[config.mk]
export PLATFORM = ihp-sg13g2
export DESIGN_NAME = dispatch_unit
export DESIGN_NICKNAME = d
export VERILOG_FILES = /design/src/rtl/dispatch_unit.sv
export SDC_FILE = /design/constraint.sdc
export NUM_CORES = 1
export LEC_CHECK = 0
export BUFFER_PORTS_ARGS = -buffer_cell sg13g2_buf_2
export CELL_PAD_IN_SITES_DETAIL_PLACEMENT = 1
export CELL_PAD_IN_SITES_GLOBAL_PLACEMENT = 2
export CORE_MARGIN = 25
export CORE_UTILIZATION = 39
export CTS_CLUSTER_SIZE = 7
export DETAILED_ROUTE_END_ITERATION = 12
export PLACE_DENSITY_LB_ADDON = 0.1
export SETUP_SLACK_MARGIN = 0.5
export SKIP_CTS_REPAIR_TIMING = 1
export SKIP_LAST_GASP = 1
export SLEW_MARGIN = 20
export SYNTH_ARGS = -nofsm -noshare
export SYNTH_HDL_FRONTEND = slang
export SYNTH_SLANG_ARGS = --single-unit
[constraint.sdc]
create_clock -name clk -period 1.7 [get_ports clk]
set_clock_uncertainty 0.2 [all_clocks]
set_input_delay 0.17 -clock clk [delete_from_list [all_inputs] [get_ports clk]]
set_output_delay 0.17 -clock clk [all_outputs]
set_load 0.05 [all_outputs]
[src/rtl/dispatch_unit.sv]
// -----------------------------------------------------------------------------
// dispatch_unit
//   Single-entry dispatch buffer between rename and the ALU / branch / LSU
//   reservation stations. Tracks a per-physical-register busy table so every
//   dispatched entry carries true operand-ready flags, including wakeups from
//   writebacks that happen in the same cycle.
//
// Ports
//   clk, rst_n                 clock, async active-low reset
//   in_valid/in_instr/in_fu_sel rename-side request (fu: 0 ALU, 1 BR, 2 LSU, 3 ALU)
//   in_ready                   buffer can accept this cycle
//   alu/br/lsu_full            station full flags
//   alu/br/lsu_dispatch_en     one-hot write strobe to the selected station
//   out_instr                  buffered instruction (shared by all stations)
//   out_prs1/2_ready           operand readiness for out_instr
//   wb_en_*/wb_prd_*           writeback wakeups (ALU, branch, LSU)
//   flush                      synchronous squash of buffer and busy table
//   stall_cycles               saturating count of blocked buffer cycles
// -----------------------------------------------------------------------------
package dispatch_pkg;
    localparam int PHYS_REG_BITS = 6;

    typedef struct packed {
        logic [15:0]              uop;
        logic                     reg_write;
        logic [PHYS_REG_BITS-1:0] prd;
        logic [PHYS_REG_BITS-1:0] prs1;
        logic [PHYS_REG_BITS-1:0] prs2;
    } renamed_instr_t;
endpackage

module dispatch_unit
    import dispatch_pkg::*;
#(
    parameter int NUM_PREGS = 2**PHYS_REG_BITS,
    parameter int CNT_W     = 32
) (
    input  logic                     clk,
    input  logic                     rst_n,
    input  logic                     in_valid,
    input  renamed_instr_t           in_instr,
    input  logic [1:0]               in_fu_sel,
    output logic                     in_ready,
    input  logic                     alu_full,
    input  logic                     br_full,
    input  logic                     lsu_full,
    output logic                     alu_dispatch_en,
    output logic                     br_dispatch_en,
    output logic                     lsu_dispatch_en,
    output renamed_instr_t           out_instr,
    output logic                     out_prs1_ready,
    output logic                     out_prs2_ready,
    input  logic                     wb_en_alu,
    input  logic                     wb_en_branch,
    input  logic                     wb_en_lsu,
    input  logic [PHYS_REG_BITS-1:0] wb_prd_alu,
    input  logic [PHYS_REG_BITS-1:0] wb_prd_branch,
    input  logic [PHYS_REG_BITS-1:0] wb_prd_lsu,
    input  logic                     flush,
    output logic [CNT_W-1:0]         stall_cycles
);

    localparam logic [1:0] FU_BR  = 2'd1;
    localparam logic [1:0] FU_LSU = 2'd2;

    logic                 buf_valid_q, buf_valid_d;
    renamed_instr_t       buf_instr_q, buf_instr_d;
    logic [1:0]           buf_fu_q, buf_fu_d;
    logic [NUM_PREGS-1:0] busy_q, busy_d;
    logic [CNT_W-1:0]     stall_q, stall_d;

    logic                 sel_full_s;
    logic                 fire_s;
    logic                 dispatch_ok_s;
    logic                 accept_s;
    logic [2:0]           wb_hit1_s;
    logic [2:0]           wb_hit2_s;

    // An operand is ready if it is p0, not busy, or woken by a writeback now.
    function automatic logic operand_ready(input logic [PHYS_REG_BITS-1:0] prs,
                                           input logic                     busy_bit,
                                           input logic [2:0]               wb_hit);
        return (prs == {PHYS_REG_BITS{1'b0}}) || !busy_bit || (|wb_hit);
    endfunction

    // Handshake, routing and readiness: all combinational from buffer state.
    always_comb begin
        case (buf_fu_q)
            FU_BR:   sel_full_s = br_full;
            FU_LSU:  sel_full_s = lsu_full;
            default: sel_full_s = alu_full;   // 0 and reserved 3 go to ALU
        endcase

        fire_s        = buf_valid_q && !sel_full_s;
        // fire still frees the buffer slot logically, but flush squashes the strobe.
        dispatch_ok_s = fire_s && !flush;
        in_ready      = (!buf_valid_q || fire_s) && !flush;
        accept_s      = in_valid && in_ready;

        alu_dispatch_en = 1'b0;
        br_dispatch_en  = 1'b0;
        lsu_dispatch_en = 1'b0;
        if (dispatch_ok_s) begin
            case (buf_fu_q)
                FU_BR:   br_dispatch_en  = 1'b1;
                FU_LSU:  lsu_dispatch_en = 1'b1;
                default: alu_dispatch_en = 1'b1;
            endcase
        end else begin
            alu_dispatch_en = 1'b0;
        end

        wb_hit1_s = {wb_en_lsu    && (wb_prd_lsu    == buf_instr_q.prs1),
                     wb_en_branch && (wb_prd_branch == buf_instr_q.prs1),
                     wb_en_alu    && (wb_prd_alu    == buf_instr_q.prs1)};
        wb_hit2_s = {wb_en_lsu    && (wb_prd_lsu    == buf_instr_q.prs2),
                     wb_en_branch && (wb_prd_branch == buf_instr_q.prs2),
                     wb_en_alu    && (wb_prd_alu    == buf_instr_q.prs2)};

        out_prs1_ready = operand_ready(buf_instr_q.prs1, busy_q[buf_instr_q.prs1], wb_hit1_s);
        out_prs2_ready = operand_ready(buf_instr_q.prs2, busy_q[buf_instr_q.prs2], wb_hit2_s);
        out_instr      = buf_instr_q;
        stall_cycles   = stall_q;
    end

    // Next-state for buffer, busy table and stall counter.
    always_comb begin
        buf_valid_d = buf_valid_q;
        buf_instr_d = buf_instr_q;
        buf_fu_d    = buf_fu_q;
        busy_d      = busy_q;
        stall_d     = stall_q;

        if (flush) begin
            buf_valid_d = 1'b0;
            busy_d      = {NUM_PREGS{1'b0}};
        end else begin
            if (accept_s) begin
                buf_valid_d = 1'b1;
                buf_instr_d = in_instr;
                buf_fu_d    = in_fu_sel;
            end else if (fire_s) begin
                buf_valid_d = 1'b0;
            end else begin
                buf_valid_d = buf_valid_q;
            end

            // Clears first so that a same-cycle set on the same register wins.
            if (wb_en_alu)    busy_d[wb_prd_alu]    = 1'b0;
            else              busy_d                = busy_d;
            if (wb_en_branch) busy_d[wb_prd_branch] = 1'b0;
            else              busy_d                = busy_d;
            if (wb_en_lsu)    busy_d[wb_prd_lsu]    = 1'b0;
            else              busy_d                = busy_d;
            if (fire_s && buf_instr_q.reg_write)
                busy_d[buf_instr_q.prd] = 1'b1;
            else
                busy_d = busy_d;

            if (buf_valid_q && !fire_s && (stall_q != {CNT_W{1'b1}}))
                stall_d = stall_q + {{(CNT_W-1){1'b0}}, 1'b1};
            else
                stall_d = stall_q;
        end
        busy_d[0] = 1'b0;   // p0 is hardwired ready
    end

    // State registers.
    always_ff @(posedge clk or negedge rst_n) begin
        if (!rst_n) begin
            buf_valid_q <= 1'b0;
            buf_instr_q <= '0;
            buf_fu_q    <= 2'd0;
            busy_q      <= {NUM_PREGS{1'b0}};
            stall_q     <= {CNT_W{1'b0}};
        end else begin
            buf_valid_q <= buf_valid_d;
            buf_instr_q <= buf_instr_d;
            buf_fu_q    <= buf_fu_d;
            busy_q      <= busy_d;
            stall_q     <= stall_d;
        end
    end

endmodule
==> report_table.html, run 1 <==
<table>
<tr><th>Metric</th><th>Value</th></tr>
<tr><th colspan="2">Run status</th></tr>
<tr><td>Status</td><td>complete, but fails checks</td></tr>
<tr><td>Failing checks</td><td>fanout limit, setup timing</td></tr>
<tr><th colspan="2">Drt</th></tr>
<tr><td>Wire per inst</td><td>38.5 µm</td></tr>
<tr><td>Via-to-Cell Ratio</td><td>6.60</td></tr>
<tr><td>DRC violation count after routing</td><td>0</td></tr>
<tr><td>Initial detailed-routing violation count</td><td>515</td></tr>
<tr><td>Count of vias placed by the detailed router</td><td>8609</td></tr>
<tr><td>Total iterations of the first detailed-routing run</td><td>5</td></tr>
<tr><td>Antenna Nets Post-Route</td><td>0</td></tr>
<tr><td>Wire length after detailed routing</td><td>50.3 mm</td></tr>
<tr><th colspan="2">Finish</th></tr>
<tr><td>Seq. cell area</td><td>6580 µm²</td></tr>
<tr><td>Fraction of layout cells with a size suffix above 1</td><td>32.6%</td></tr>
<tr><td>Antenna Cells</td><td>0</td></tr>
<tr><td>Number of inserted filler cells in the final layout</td><td>2543</td></tr>
<tr><td>Area delta synth-&gt;final</td><td>36.7%</td></tr>
<tr><td>Final layout net count</td><td>1362</td></tr>
<tr><td>Post-layout util</td><td>54.8%</td></tr>
<tr><td>Area occupied by multi-input gates</td><td>8690 µm²</td></tr>
<tr><th colspan="2">Clock tree</th></tr>
<tr><td>TritonCTS clock tree</td><td>built</td></tr>
<tr><td>Clock edge transition at the registers on the reported setup and hold paths</td><td>30 ps</td></tr>
<tr><td># clock sinks</td><td>133</td></tr>
<tr><td>Bufs on Longest Clock Path</td><td>3</td></tr>
<tr><td>Root Driver</td><td>sg13g2_buf_8</td></tr>
<tr><td>Number of levels the H-tree was split into</td><td>5</td></tr>
<tr><td>Worst-Skew Late Latency</td><td>370 ps</td></tr>
<tr><td>Cts bufs inserted</td><td>49</td></tr>
<tr><th colspan="2">Timing</th></tr>
<tr><td>Fraction of the cycle the final worst path needs</td><td>115%</td></tr>
<tr><td>Transition time at the pin with the least slew margin</td><td>588 ps</td></tr>
<tr><td>Final sum of negative setup slack</td><td>-492 ps</td></tr>
<tr><td>Min Tclk post-route</td><td>1950 ps</td></tr>
<tr><td>Pins Over Slew Limit</td><td>0</td></tr>
<tr><td>Relative max-transition margin</td><td>76.6%</td></tr>
<tr><td>Fin. Hold Viols</td><td>0</td></tr>
<tr><td>RSZ-0062 raised after global routing</td><td>true</td></tr>
<tr><td>Max-fanout violation count</td><td>1</td></tr>
<tr><td>Setup violation total in the final timing report</td><td>3</td></tr>
<tr><td>Fin worst setup slack</td><td>-254 ps</td></tr>
<tr><td>Highest achievable clock rate</td><td>512 MHz</td></tr>
<tr><th colspan="2">Worst setup path</th></tr>
<tr><td>Required time of the critical path</td><td>1330 ps</td></tr>
<tr><td>Critical path startpoint category</td><td>flop</td></tr>
<tr><td>Endpoint class of the critical path</td><td>output pin</td></tr>
<tr><td>Number of cells on the worst reg-to-reg path</td><td>9</td></tr>
<tr><td>Worst Path Arrival</td><td>1580 ps</td></tr>
<tr><td>Number of buffers and inverters on the critical path</td><td>3</td></tr>
<tr><td>Setup slack, reg-to-reg</td><td>50 ps</td></tr>
<tr><td>Crit path depth</td><td>8</td></tr>
<tr><td>Max Fanout on Critical Path</td><td>8</td></tr>
<tr><td>Kind of critical path</td><td>reg -&gt; out</td></tr>
<tr><td>Worst path max stage delay</td><td>210 ps</td></tr>
<tr><td>Family with the most delay on the worst path</td><td>buffers and inverters</td></tr>
<tr><td>Cell Chain, Critical Path</td><td>buf_8, buf_2, mux4_1, a22oi_1, a21oi_1, or4_1, nand3_1, buf_4</td></tr>
<tr><td>Cell with the largest stage delay on the worst path</td><td>sg13g2_or4_1</td></tr>
<tr><th colspan="2">Power and ir drop</th></tr>
<tr><td>Total power</td><td>11.2 mW</td></tr>
<tr><td>Leakage power</td><td>1170 nW</td></tr>
<tr><td>Largest vdd supply drop</td><td>12000 µV</td></tr>
<tr><td>Areal power density over the cells</td><td>518 nW/µm²</td></tr>
<tr><th colspan="2">Die</th></tr>
<tr><td>Row Count</td><td>52</td></tr>
<tr><td>Die outline area</td><td>63200 µm²</td></tr>
<tr><td>Core outline area</td><td>39400 µm²</td></tr>
<tr><td>Die Width</td><td>251 µm</td></tr>
<tr><td>I/O pin count</td><td>138</td></tr>
<tr><td>Vertical extent of the die</td><td>251 µm</td></tr>
<tr><td>Number of tapcells</td><td>0</td></tr>
<tr><td>Effective utilization at floorplan</td><td>40.1%</td></tr>
<tr><th colspan="2">Placed design</th></tr>
<tr><td>GPL Wtd Cong</td><td>0.545</td></tr>
<tr><td>HPWL after detailed placement</td><td>37.8 mm</td></tr>
<tr><td>Count of input and output buffers</td><td>137</td></tr>
<tr><th colspan="2">Worst hold path</th></tr>
<tr><td>Hold WC Path Type</td><td>in -&gt; reg</td></tr>
<tr><td>WHS Path Cells</td><td>3</td></tr>
<tr><th colspan="2">Global route</th></tr>
<tr><td>Global route overflow</td><td>0</td></tr>
<tr><td>Vias in the first global route</td><td>8697</td></tr>
<tr><td>Maximum number of pins on one net before global-route repair</td><td>17</td></tr>
<tr><td>Layer with the highest usage after global routing</td><td>Metal2</td></tr>
<tr><td>Initial antenna violation count</td><td>0</td></tr>
<tr><td>Total global routing track utilization</td><td>9.76%</td></tr>
<tr><td>Metal3 track utilization from global routing</td><td>16.7%</td></tr>
<tr><td>Global-route Metal4 utilization</td><td>0.538%</td></tr>
<tr><td>GRT Metal2 Usage</td><td>22.4%</td></tr>
<tr><td>Global-route wire length before repair</td><td>68.4 mm</td></tr>
<tr><th colspan="2">Synth</th></tr>
<tr><td>Synth warnings</td><td>1</td></tr>
<tr><td>Cell variety after synth</td><td>37</td></tr>
<tr><td>Main area contributors after synthesis</td><td>sg13g2_dfrbpq_1 41%, sg13g2_mux4_1 6.3%, sg13g2_mux2_1 5.9%</td></tr>
<tr><td>List of most frequent post-synthesis cells</td><td>133 x sg13g2_dfrbpq_1, 84 x sg13g2_nor2_1, 71 x sg13g2_a21oi_1</td></tr>
<tr><td>Area leader, netlist</td><td>sg13g2_dfrbpq_1</td></tr>
<tr><td>Most frequently used flop master after synthesis</td><td>sg13g2_dfrbpq_1</td></tr>
<tr><td>Netlist Area Pre-Place</td><td>15800 µm²</td></tr>
<tr><td>Flop and latch count out of synthesis</td><td>133</td></tr>
<tr><td>Mean cell area of the mapped netlist</td><td>16.7 µm²</td></tr>
<tr><td>Syn Nets</td><td>1009</td></tr>
<tr><td>Portion of the post-synthesis area used by sequential elements</td><td>41.2%</td></tr>
<tr><td>Number of instances in the synthesized netlist</td><td>944</td></tr>
<tr><td>Post-synth top area share</td><td>41.2%</td></tr>
<tr><td>Library cell with the highest instance count after synthesis</td><td>sg13g2_dfrbpq_1</td></tr>
<tr><th colspan="2">Flow run</th></tr>
<tr><td>Max-capacitance violation count</td><td>0</td></tr>
</table>
[sequential cells by signal, indices dropped and copies added (netlist names)]
name / cells
busy_q: 63
out_instr: 35
stall_cycles: 32
buf_fu_q: 2
buf_valid_q: 1
[stage by stage]
stage	cells	setup WS, ps	area (µm²)	hold WS [ps]
finish	1305	-254	21600	3.76
floorplan	944	97.6	16300	64.5
global placement	1106	50.7	17400	69.4
global route	1305	-361	21600	2.46
CTS	1166	-487	18900	-258
detailed placement	1107	-78.1	17400	77.0
[path summary, 6_finish.rpt]
| path | end | from |
|---|---|---|
| max in group asynchronous | out_instr[9] | rst_n |
| worst min register to register | stall_cycles[14] | stall_cycles[14] |
| worst max register to register | stall_cycles[25] | stall_cycles[7] |
| worst min-delay path | busy_q[7] | flush |
| worst max-delay path | out_prs1_ready | out_instr[8] |
| min in group asynchronous | stall_cycles[20] | rst_n |
[cells by family after synthesis]
group                  Yosys count  share of synthesized area [%]
AO/OA/AOI/OAI                  197                           13.3
multiplexers                    81                           12.6
flip-flops                     133                           41.2
XOR/XNOR                        65                           5.97
buffers and inverters          128                           7.18
AND/OR/NAND/NOR                340                           19.7
[where the power goes]
part	internal, mW	switching (mW)	total [mW]
registers	4.54	0.204	4.75
clock network	2.83	1.20	4.03
logic	1.18	1.24	2.42
[layer usage]
layer / wire, µm / vias up
Metal1: - / 4221
Metal2: 25400 / 4149
Metal3: 22900 / 226
Metal4: 1950 / 13
Metal5: 99 / -
[final cells by class]
cell class,count,area share [%]
Clock buffer,54,7.13
Sequential cell,133,30.5
Multi-Input combinational cell,683,40.2
Timing Repair Buffer,407,21.4
Clock inverter,5,0.126
Inverter,23,0.580
[worst reg2reg max path: stages, from the launching register on]
cell             delay [ps]
sg13g2_dfrbpq_2         200
sg13g2_and4_2           200
sg13g2_and4_1           170
sg13g2_nand3_1           80
sg13g2_buf_2            130
sg13g2_or4_1            210
sg13g2_buf_8             90
sg13g2_buf_1             70
sg13g2_nor2_2            60
sg13g2_xnor2_1          100
[cell usage in the layout, fill, tap and decap left out, types with 26 or more instances in the layout]
master and count:
sg13g2_nor2_2 38, sg13g2_nand2_1 33, sg13g2_mux4_1 26, sg13g2_xnor2_1 34, sg13g2_buf_8 80, sg13g2_dfrbpq_1 95, sg13g2_nand3_1 29, sg13g2_xor2_1 31
sg13g2_inv_1 28, sg13g2_nor2_1 54, sg13g2_and2_1 31, sg13g2_buf_2 136, sg13g2_a21oi_2 50, sg13g2_buf_1 165, sg13g2_o21ai_1 58, sg13g2_a221oi_1 54
sg13g2_mux2_1 51, sg13g2_dlygate4sd3_1 41, sg13g2_dfrbpq_2 38
(Power assumes the default switching activity.)
==> run 2, diff against run 1 <==
- HOLD_SLACK_MARGIN: default -> 0.03
==> run 2 against run 1 <==
Global-route usage is the same. Non-clock buffer count grew 4. Design area grew 0.30%. Fmax grew 0.36%. Wire length grew 0.80%. Combinational power is essentially flat. Cell count grew 0.31%. Sequential power is essentially flat. The flow still finishes with violations (fanout limit, setup timing). Register-to-register slack is essentially flat. Critical endpoint unchanged. Count of clock-buffer cells in the layout is the same. Largest cell class unchanged.
==> report_table.html, run 2 (synthesized netlist as in run 1, its figures left out) <==
<table>
<tr><th>Metric</th><th>Value</th></tr>
<tr><th colspan="2">Timing</th></tr>
<tr><td>Relative max-transition margin</td><td>76.8%</td></tr>
<tr><td>Highest achievable clock rate</td><td>514 MHz</td></tr>
<tr><td>Fraction of the cycle the final worst path needs</td><td>115%</td></tr>
<tr><td>Pins Over Slew Limit</td><td>0</td></tr>
<tr><td>Transition time at the pin with the least slew margin</td><td>582 ps</td></tr>
<tr><td>Setup violation total in the final timing report</td><td>3</td></tr>
<tr><td>Max-fanout violation count</td><td>1</td></tr>
<tr><td>Fin. Hold Viols</td><td>0</td></tr>
<tr><td>RSZ-0062 raised after global routing</td><td>true</td></tr>
<tr><td>Min Tclk post-route</td><td>1950 ps</td></tr>
<tr><td>Fin worst setup slack</td><td>-247 ps</td></tr>
<tr><th colspan="2">Worst setup path</th></tr>
<tr><td>Endpoint class of the critical path</td><td>output pin</td></tr>
<tr><td>Required time of the critical path</td><td>1330 ps</td></tr>
<tr><td>Startpoint of the most critical setup path</td><td>out_instr[8]</td></tr>
<tr><td>Max Fanout on Critical Path</td><td>8</td></tr>
<tr><td>Startpoint of the worst-slack reg-to-reg timing path</td><td>stall_cycles[7]</td></tr>
<tr><td>Kind of critical path</td><td>reg -&gt; out</td></tr>
<tr><td>Worst Path Arrival</td><td>1580 ps</td></tr>
<tr><td>Critical path startpoint category</td><td>flop</td></tr>
<tr><th colspan="2">Drt</th></tr>
<tr><td>Antenna Nets Post-Route</td><td>0</td></tr>
<tr><td>Detail Route Metal4 WL</td><td>2.19 mm</td></tr>
<tr><td>DRC violation count after routing</td><td>0</td></tr>
<tr><td>Initial detailed-routing violation count</td><td>524</td></tr>
<tr><td>Wire length after detailed routing</td><td>50.7 mm</td></tr>
<tr><td>Metal2 layer wirelength in the final routing</td><td>25.4 mm</td></tr>
<tr><td>Wire per inst</td><td>38.7 µm</td></tr>
<tr><td>Total iterations of the first detailed-routing run</td><td>5</td></tr>
<tr><td>Count of vias placed by the detailed router</td><td>8665</td></tr>
<tr><td>Detail Route Metal3 WL</td><td>23.0 mm</td></tr>
<tr><td>Via-to-Cell Ratio</td><td>6.62</td></tr>
<tr><th colspan="2">Finish</th></tr>
<tr><td>Fraction of layout cells with a size suffix above 1</td><td>32.5%</td></tr>
<tr><td>Final instance count without filler cells</td><td>1309</td></tr>
<tr><td>Fin area</td><td>21700 µm²</td></tr>
<tr><td>Final layout net count</td><td>1366</td></tr>
<tr><td>Antenna Cells</td><td>0</td></tr>
<tr><td>Most frequent standard cell in the layout excluding fill and tap cells</td><td>sg13g2_buf_1</td></tr>
<tr><td>Top library cells by usage in the layout, fill and taps aside</td><td>165 x sg13g2_buf_1, 136 x sg13g2_buf_2, 95 x sg13g2_dfrbpq_1</td></tr>
<tr><td>Area delta synth-&gt;final</td><td>37.1%</td></tr>
<tr><td>Number of inserted filler cells in the final layout</td><td>2535</td></tr>
<tr><td>Top reg by flops</td><td>busy_q</td></tr>
<tr><td>Post-layout util</td><td>54.9%</td></tr>
<tr><td>Max reg flops</td><td>63</td></tr>
<tr><th colspan="2">Clock tree</th></tr>
<tr><td># clock sinks</td><td>133</td></tr>
<tr><td>Worst-Skew Late Latency</td><td>370 ps</td></tr>
<tr><td>Cts bufs inserted</td><td>49</td></tr>
<tr><td>TritonCTS clock tree</td><td>built</td></tr>
<tr><td>Number of levels the H-tree was split into</td><td>5</td></tr>
<tr><td>Bufs on Longest Clock Path</td><td>3</td></tr>
<tr><td>Root Driver</td><td>sg13g2_buf_8</td></tr>
<tr><td>Clock edge transition at the registers on the reported setup and hold paths</td><td>20 ps</td></tr>
<tr><th colspan="2">Global route</th></tr>
<tr><td>Maximum number of pins on one net before global-route repair</td><td>17</td></tr>
<tr><td>Initial antenna violation count</td><td>0</td></tr>
<tr><td>Total global routing track utilization</td><td>9.76%</td></tr>
<tr><td>Global-route wire length before repair</td><td>68.4 mm</td></tr>
<tr><td>Global route overflow</td><td>0</td></tr>
<tr><td>Vias in the first global route</td><td>8697</td></tr>
<tr><th colspan="2">Die</th></tr>
<tr><td>Vertical extent of the die</td><td>251 µm</td></tr>
<tr><td>Effective utilization at floorplan</td><td>40.1%</td></tr>
<tr><td>Core outline area</td><td>39400 µm²</td></tr>
<tr><td>Row Count</td><td>52</td></tr>
<tr><td>Die outline area</td><td>63200 µm²</td></tr>
<tr><td>Number of tapcells</td><td>0</td></tr>
<tr><td>I/O pin count</td><td>138</td></tr>
<tr><td>Die Width</td><td>251 µm</td></tr>
<tr><th colspan="2">Worst hold path</th></tr>
<tr><td>Worst Min Path Start</td><td>flush</td></tr>
<tr><td>Hold WC Path Type</td><td>in -&gt; reg</td></tr>
<tr><th colspan="2">Power and ir drop</th></tr>
<tr><td>Total power</td><td>11.2 mW</td></tr>
<tr><td>Largest vdd supply drop</td><td>9470 µV</td></tr>
<tr><td>Areal power density over the cells</td><td>517 nW/µm²</td></tr>
<tr><td>Leakage power</td><td>1170 nW</td></tr>
<tr><th colspan="2">Run status</th></tr>
<tr><td>Failing checks</td><td>fanout limit, setup timing</td></tr>
<tr><td>Status</td><td>complete, but fails checks</td></tr>
<tr><th colspan="2">Placed design</th></tr>
<tr><td>Count of input and output buffers</td><td>137</td></tr>
<tr><td>HPWL after detailed placement</td><td>37.8 mm</td></tr>
<tr><td>Placed cell count</td><td>1107</td></tr>
<tr><td>Post-placement setup slack</td><td>-78.1 ps</td></tr>
<tr><td>GPL Wtd Cong</td><td>0.545</td></tr>
<tr><td>Placed instance area</td><td>17400 µm²</td></tr>
<tr><th colspan="2">Flow run</th></tr>
<tr><td>Max-capacitance violation count</td><td>0</td></tr>
</table>
run 2: layout make-up:
| cell class | count | area, µm² | area share, % |
|---|---|---|---|
| multi-input combinational | 683 | 8690 | 40.1 |
| clock buffer | 54 | 1540 | 7.11 |
| clock inverter | 5 | 27.2 | 0.126 |
| timing repair buffer | 411 | 4700 | 21.7 |
| inverter | 23 | 125 | 0.578 |
| sequential | 133 | 6580 | 30.4 |
run 2: worst paths after layout:
kind / endpoint / slack [ps] / cells after the start
worst max-delay path: out_prs1_ready / -250 / 8
worst min-delay path: busy_q[12] / 10 / 3
worst max register to register: stall_cycles[25] / 40 / 9
worst min register to register: stall_cycles[14] / 90 / 1
max in group asynchronous: busy_q[30] / 520 / 4
min in group asynchronous: stall_cycles[3] / 90 / 2
run 2: power breakdown:
group	switching (mW)	internal, mW
registers	0.205	4.54
clock network	1.20	2.83
logic	1.24	1.19
total	2.64	8.56
run 2: per-stage QoR:
stage | hold slack, ps | TNS (ps)
finish | 9.75 | -486
global placement | 69.4 | 0
floorplan | 64.5 | 0
global route | 40.0 | -926
detailed placement | 77.0 | -78.1
CTS | -258 | -1220
run 2: worst max-delay path: stages (launching register included):
cell	delay (ps)
sg13g2_dfrbpq_2	200
sg13g2_buf_8	80
sg13g2_buf_2	140
sg13g2_mux4_1	180
sg13g2_a22oi_1	110
sg13g2_a21oi_1	100
sg13g2_or4_1	210
sg13g2_nand3_1	60
sg13g2_buf_4	140
run 2: routing by layer:
layer | share of wire (%) | track usage, %
Metal2 | 50 | 22.4
Metal3 | 45 | 16.7
Metal4 | 4.3 | 0.538
Metal5 | 0.13 | 0.0441
==> run 3, diff against run 2 <==
--- a/config.mk
+++ b/config.mk
@@ -15,4 +15,5 @@
 export HOLD_SLACK_MARGIN = 0.03
 export PLACE_DENSITY_LB_ADDON = 0.1
+export RECOVER_POWER = 25
 export SETUP_SLACK_MARGIN = 0.5
 export SKIP_CTS_REPAIR_TIMING = 1
==> constraint.sdc (replaced) <==
create_clock -name clk -period 1.7 [get_ports clk]
set_clock_uncertainty 0.2 [all_clocks]
set_input_delay 0.255 -clock clk [delete_from_list [all_inputs] [get_ports clk]]
set_output_delay 0.255 -clock clk [all_outputs]
set_load 0.05 [all_outputs]
==> run 3 against run 2 <==
The run still ends with fanout limit, setup timing unresolved. Count of clock-buffer cells in the layout decreased by 1. Design area grew 5.0%. Clock power hardly changed. Sequential power hardly changed. Cell count is 0.23% lower. Global-route usage rose by 0.090 points. Non-clock buffer count shrank 2. Critical path type unchanged. Critical endpoint unchanged. Largest cell class unchanged.
==> report_table.html, run 3 (synthesized netlist as in run 1, its figures left out) <==
<table>
<tr><th>Metric</th><th>Value</th></tr>
<tr><th colspan="2">Finish</th></tr>
<tr><td>Final instance count without filler cells</td><td>1306</td></tr>
<tr><td>Post-layout util</td><td>57.7%</td></tr>
<tr><td>Most frequent standard cell in the layout excluding fill and tap cells</td><td>sg13g2_buf_1</td></tr>
<tr><td>Antenna Cells</td><td>0</td></tr>
<tr><td>Top library cells by usage in the layout, fill and taps aside</td><td>145 x sg13g2_buf_1, 130 x sg13g2_buf_8, 96 x sg13g2_buf_2</td></tr>
<tr><td>Fraction of layout cells with a size suffix above 1</td><td>35.8%</td></tr>
<tr><td>Area delta synth-&gt;final</td><td>44.0%</td></tr>
<tr><td>Final layout net count</td><td>1364</td></tr>
<tr><td>Max reg flops</td><td>63</td></tr>
<tr><td>Top reg by flops</td><td>busy_q</td></tr>
<tr><th colspan="2">Global route</th></tr>
<tr><td>Metal3 track utilization from global routing</td><td>17.7%</td></tr>
<tr><td>Total global routing track utilization</td><td>9.85%</td></tr>
<tr><td>Initial antenna violation count</td><td>0</td></tr>
<tr><td>Global-route wire length before repair</td><td>68.3 mm</td></tr>
<tr><td>Vias in the first global route</td><td>8661</td></tr>
<tr><td>Maximum number of pins on one net before global-route repair</td><td>17</td></tr>
<tr><td>Layer with the highest usage after global routing</td><td>Metal2</td></tr>
<tr><td>Global-route Metal4 utilization</td><td>0.524%</td></tr>
<tr><td>GRT Metal2 Usage</td><td>21.5%</td></tr>
<tr><td>Global route overflow</td><td>0</td></tr>
<tr><th colspan="2">Timing</th></tr>
<tr><td>Transition time at the pin with the least slew margin</td><td>561 ps</td></tr>
<tr><td>Min Tclk post-route</td><td>2050 ps</td></tr>
<tr><td>Setup violation total in the final timing report</td><td>14</td></tr>
<tr><td>Fraction of the cycle the final worst path needs</td><td>121%</td></tr>
<tr><td>Max-fanout violation count</td><td>1</td></tr>
<tr><td>Highest achievable clock rate</td><td>488 MHz</td></tr>
<tr><td>RSZ-0062 raised after global routing</td><td>true</td></tr>
<tr><td>Hold WS</td><td>73.7 ps</td></tr>
<tr><td>Relative max-transition margin</td><td>77.6%</td></tr>
<tr><td>Pins Over Slew Limit</td><td>0</td></tr>
<tr><td>Fin. Hold Viols</td><td>0</td></tr>
<tr><td>Fin worst setup slack</td><td>-350 ps</td></tr>
<tr><th colspan="2">Power and ir drop</th></tr>
<tr><td>Largest vdd supply drop</td><td>12400 µV</td></tr>
<tr><td>Areal power density over the cells</td><td>509 nW/µm²</td></tr>
<tr><td>Total power</td><td>11.6 mW</td></tr>
<tr><td>Leakage power</td><td>1140 nW</td></tr>
<tr><th colspan="2">Die</th></tr>
<tr><td>Vertical extent of the die</td><td>251 µm</td></tr>
<tr><td>Effective utilization at floorplan</td><td>40.1%</td></tr>
<tr><td>Core outline area</td><td>39400 µm²</td></tr>
<tr><td>Row Count</td><td>52</td></tr>
<tr><td>Die Width</td><td>251 µm</td></tr>
<tr><td>Number of tapcells</td><td>0</td></tr>
<tr><td>Die outline area</td><td>63200 µm²</td></tr>
<tr><td>I/O pin count</td><td>138</td></tr>
<tr><th colspan="2">Clock tree</th></tr>
<tr><td>Root Driver</td><td>sg13g2_buf_8</td></tr>
<tr><td>Clock edge transition at the registers on the reported setup and hold paths</td><td>30 ps</td></tr>
<tr><td># clock sinks</td><td>133</td></tr>
<tr><td>Bufs on Longest Clock Path</td><td>3</td></tr>
<tr><td>Number of levels the H-tree was split into</td><td>5</td></tr>
<tr><td>Worst-Skew Late Latency</td><td>370 ps</td></tr>
<tr><td>Cts bufs inserted</td><td>49</td></tr>
<tr><td>TritonCTS clock tree</td><td>built</td></tr>
<tr><th colspan="2">Placed design</th></tr>
<tr><td>Placed cell count</td><td>1118</td></tr>
<tr><td>Count of input and output buffers</td><td>137</td></tr>
<tr><td>GPL Wtd Cong</td><td>0.556</td></tr>
<tr><td>HPWL after detailed placement</td><td>37.2 mm</td></tr>
<tr><th colspan="2">Worst setup path</th></tr>
<tr><td>Required time of the critical path</td><td>1240 ps</td></tr>
<tr><td>Cell with the largest stage delay on the worst path</td><td>sg13g2_dfrbpq_2</td></tr>
<tr><td>Setup slack, reg-to-reg</td><td>-40 ps</td></tr>
<tr><td>Critical path startpoint category</td><td>flop</td></tr>
<tr><td>Endpoint class of the critical path</td><td>output pin</td></tr>
<tr><td>Family with the most delay on the worst path</td><td>simple AND/OR/NAND/NOR gates</td></tr>
<tr><td>Kind of critical path</td><td>reg -&gt; out</td></tr>
<tr><td>Max Fanout on Critical Path</td><td>7</td></tr>
<tr><td>Worst path max stage delay</td><td>230 ps</td></tr>
<tr><td>Worst Path Arrival</td><td>1590 ps</td></tr>
<tr><td>Number of buffers and inverters on the critical path</td><td>2</td></tr>
<tr><td>Cell Chain, Critical Path</td><td>buf_8, mux4_1, a22oi_1, a21oi_1, or4_1, nand3_1, buf_4</td></tr>
<tr><th colspan="2">Drt</th></tr>
<tr><td>Metal2 layer wirelength in the final routing</td><td>25.8 mm</td></tr>
<tr><td>Wire length after detailed routing</td><td>52.3 mm</td></tr>
<tr><td>Detail Route Metal3 WL</td><td>24.6 mm</td></tr>
<tr><td>DRC violation count after routing</td><td>0</td></tr>
<tr><td>Via-to-Cell Ratio</td><td>6.64</td></tr>
<tr><td>Antenna Nets Post-Route</td><td>0</td></tr>
<tr><td>Initial detailed-routing violation count</td><td>482</td></tr>
<tr><td>Total iterations of the first detailed-routing run</td><td>4</td></tr>
<tr><td>Wire per inst</td><td>40.1 µm</td></tr>
<tr><td>Detail Route Metal4 WL</td><td>1.87 mm</td></tr>
<tr><td>Count of vias placed by the detailed router</td><td>8677</td></tr>
<tr><th colspan="2">Run status</th></tr>
<tr><td>Status</td><td>complete, but fails checks</td></tr>
<tr><td>Failing checks</td><td>fanout limit, setup timing</td></tr>
<tr><th colspan="2">Worst hold path</th></tr>
<tr><td>Hold WC Path Type</td><td>in -&gt; reg</td></tr>
<tr><th colspan="2">Flow run</th></tr>
<tr><td>Max-capacitance violation count</td><td>0</td></tr>
</table>
==> run 3: layer usage <==
metal / vias to the layer above / share of wire [%]
Metal5: - / 0.16
Metal2: 4199 / 49
Metal3: 243 / 47
Metal4: 8 / 3.6
Metal1: 4227 / -
==> run 3: cell type report <==
class	instances	area (µm²)
timing repair buffer	409	5690
clock inverter	5	27.2
clock buffer	53	1530
fill	2416	16700
multi-input combinational	683	8770
inverter	23	125
sequential	133	6610
==> run 3: report_power, final <==
group          internal, mW  switching [mW]  total [mW]
clock                  2.82            1.23        4.05
sequential             4.55           0.239        4.78
combinational          1.46            1.29        2.75
total                  8.82            2.76        11.6
==> run 3: tightest hold or removal path: stages <==
cell	delay, ps
sg13g2_buf_2	120
sg13g2_nand3_1	100
sg13g2_nand3_1	80
sg13g2_a21oi_2	60
==> run 3: path summary, 6_finish.rpt <==
kind | to | cells past startpoint | startpoint
worst max-delay path | out_prs1_ready | 7 | out_instr[6]
worst min-delay path | busy_q[27] | 4 | wb_prd_alu[4]
worst max register to register | busy_q[3] | 10 | buf_fu_q[1]
worst min register to register | stall_cycles[4] | 1 | stall_cycles[4]
max in group asynchronous | busy_q[60] | 4 | rst_n
min in group asynchronous | stall_cycles[22] | 2 | rst_n
==> run 3: metrics by stage <==
step                cell area [µm²]  worst slack, ps  TNS (ps)
finish                        22800             -350     -1040
global route                  22800             -433     -2640
floorplan                     16400             15.2         0
CTS                           19100             -380     -1390
detailed placement            17500             23.3         0
global placement              17500             63.9         0
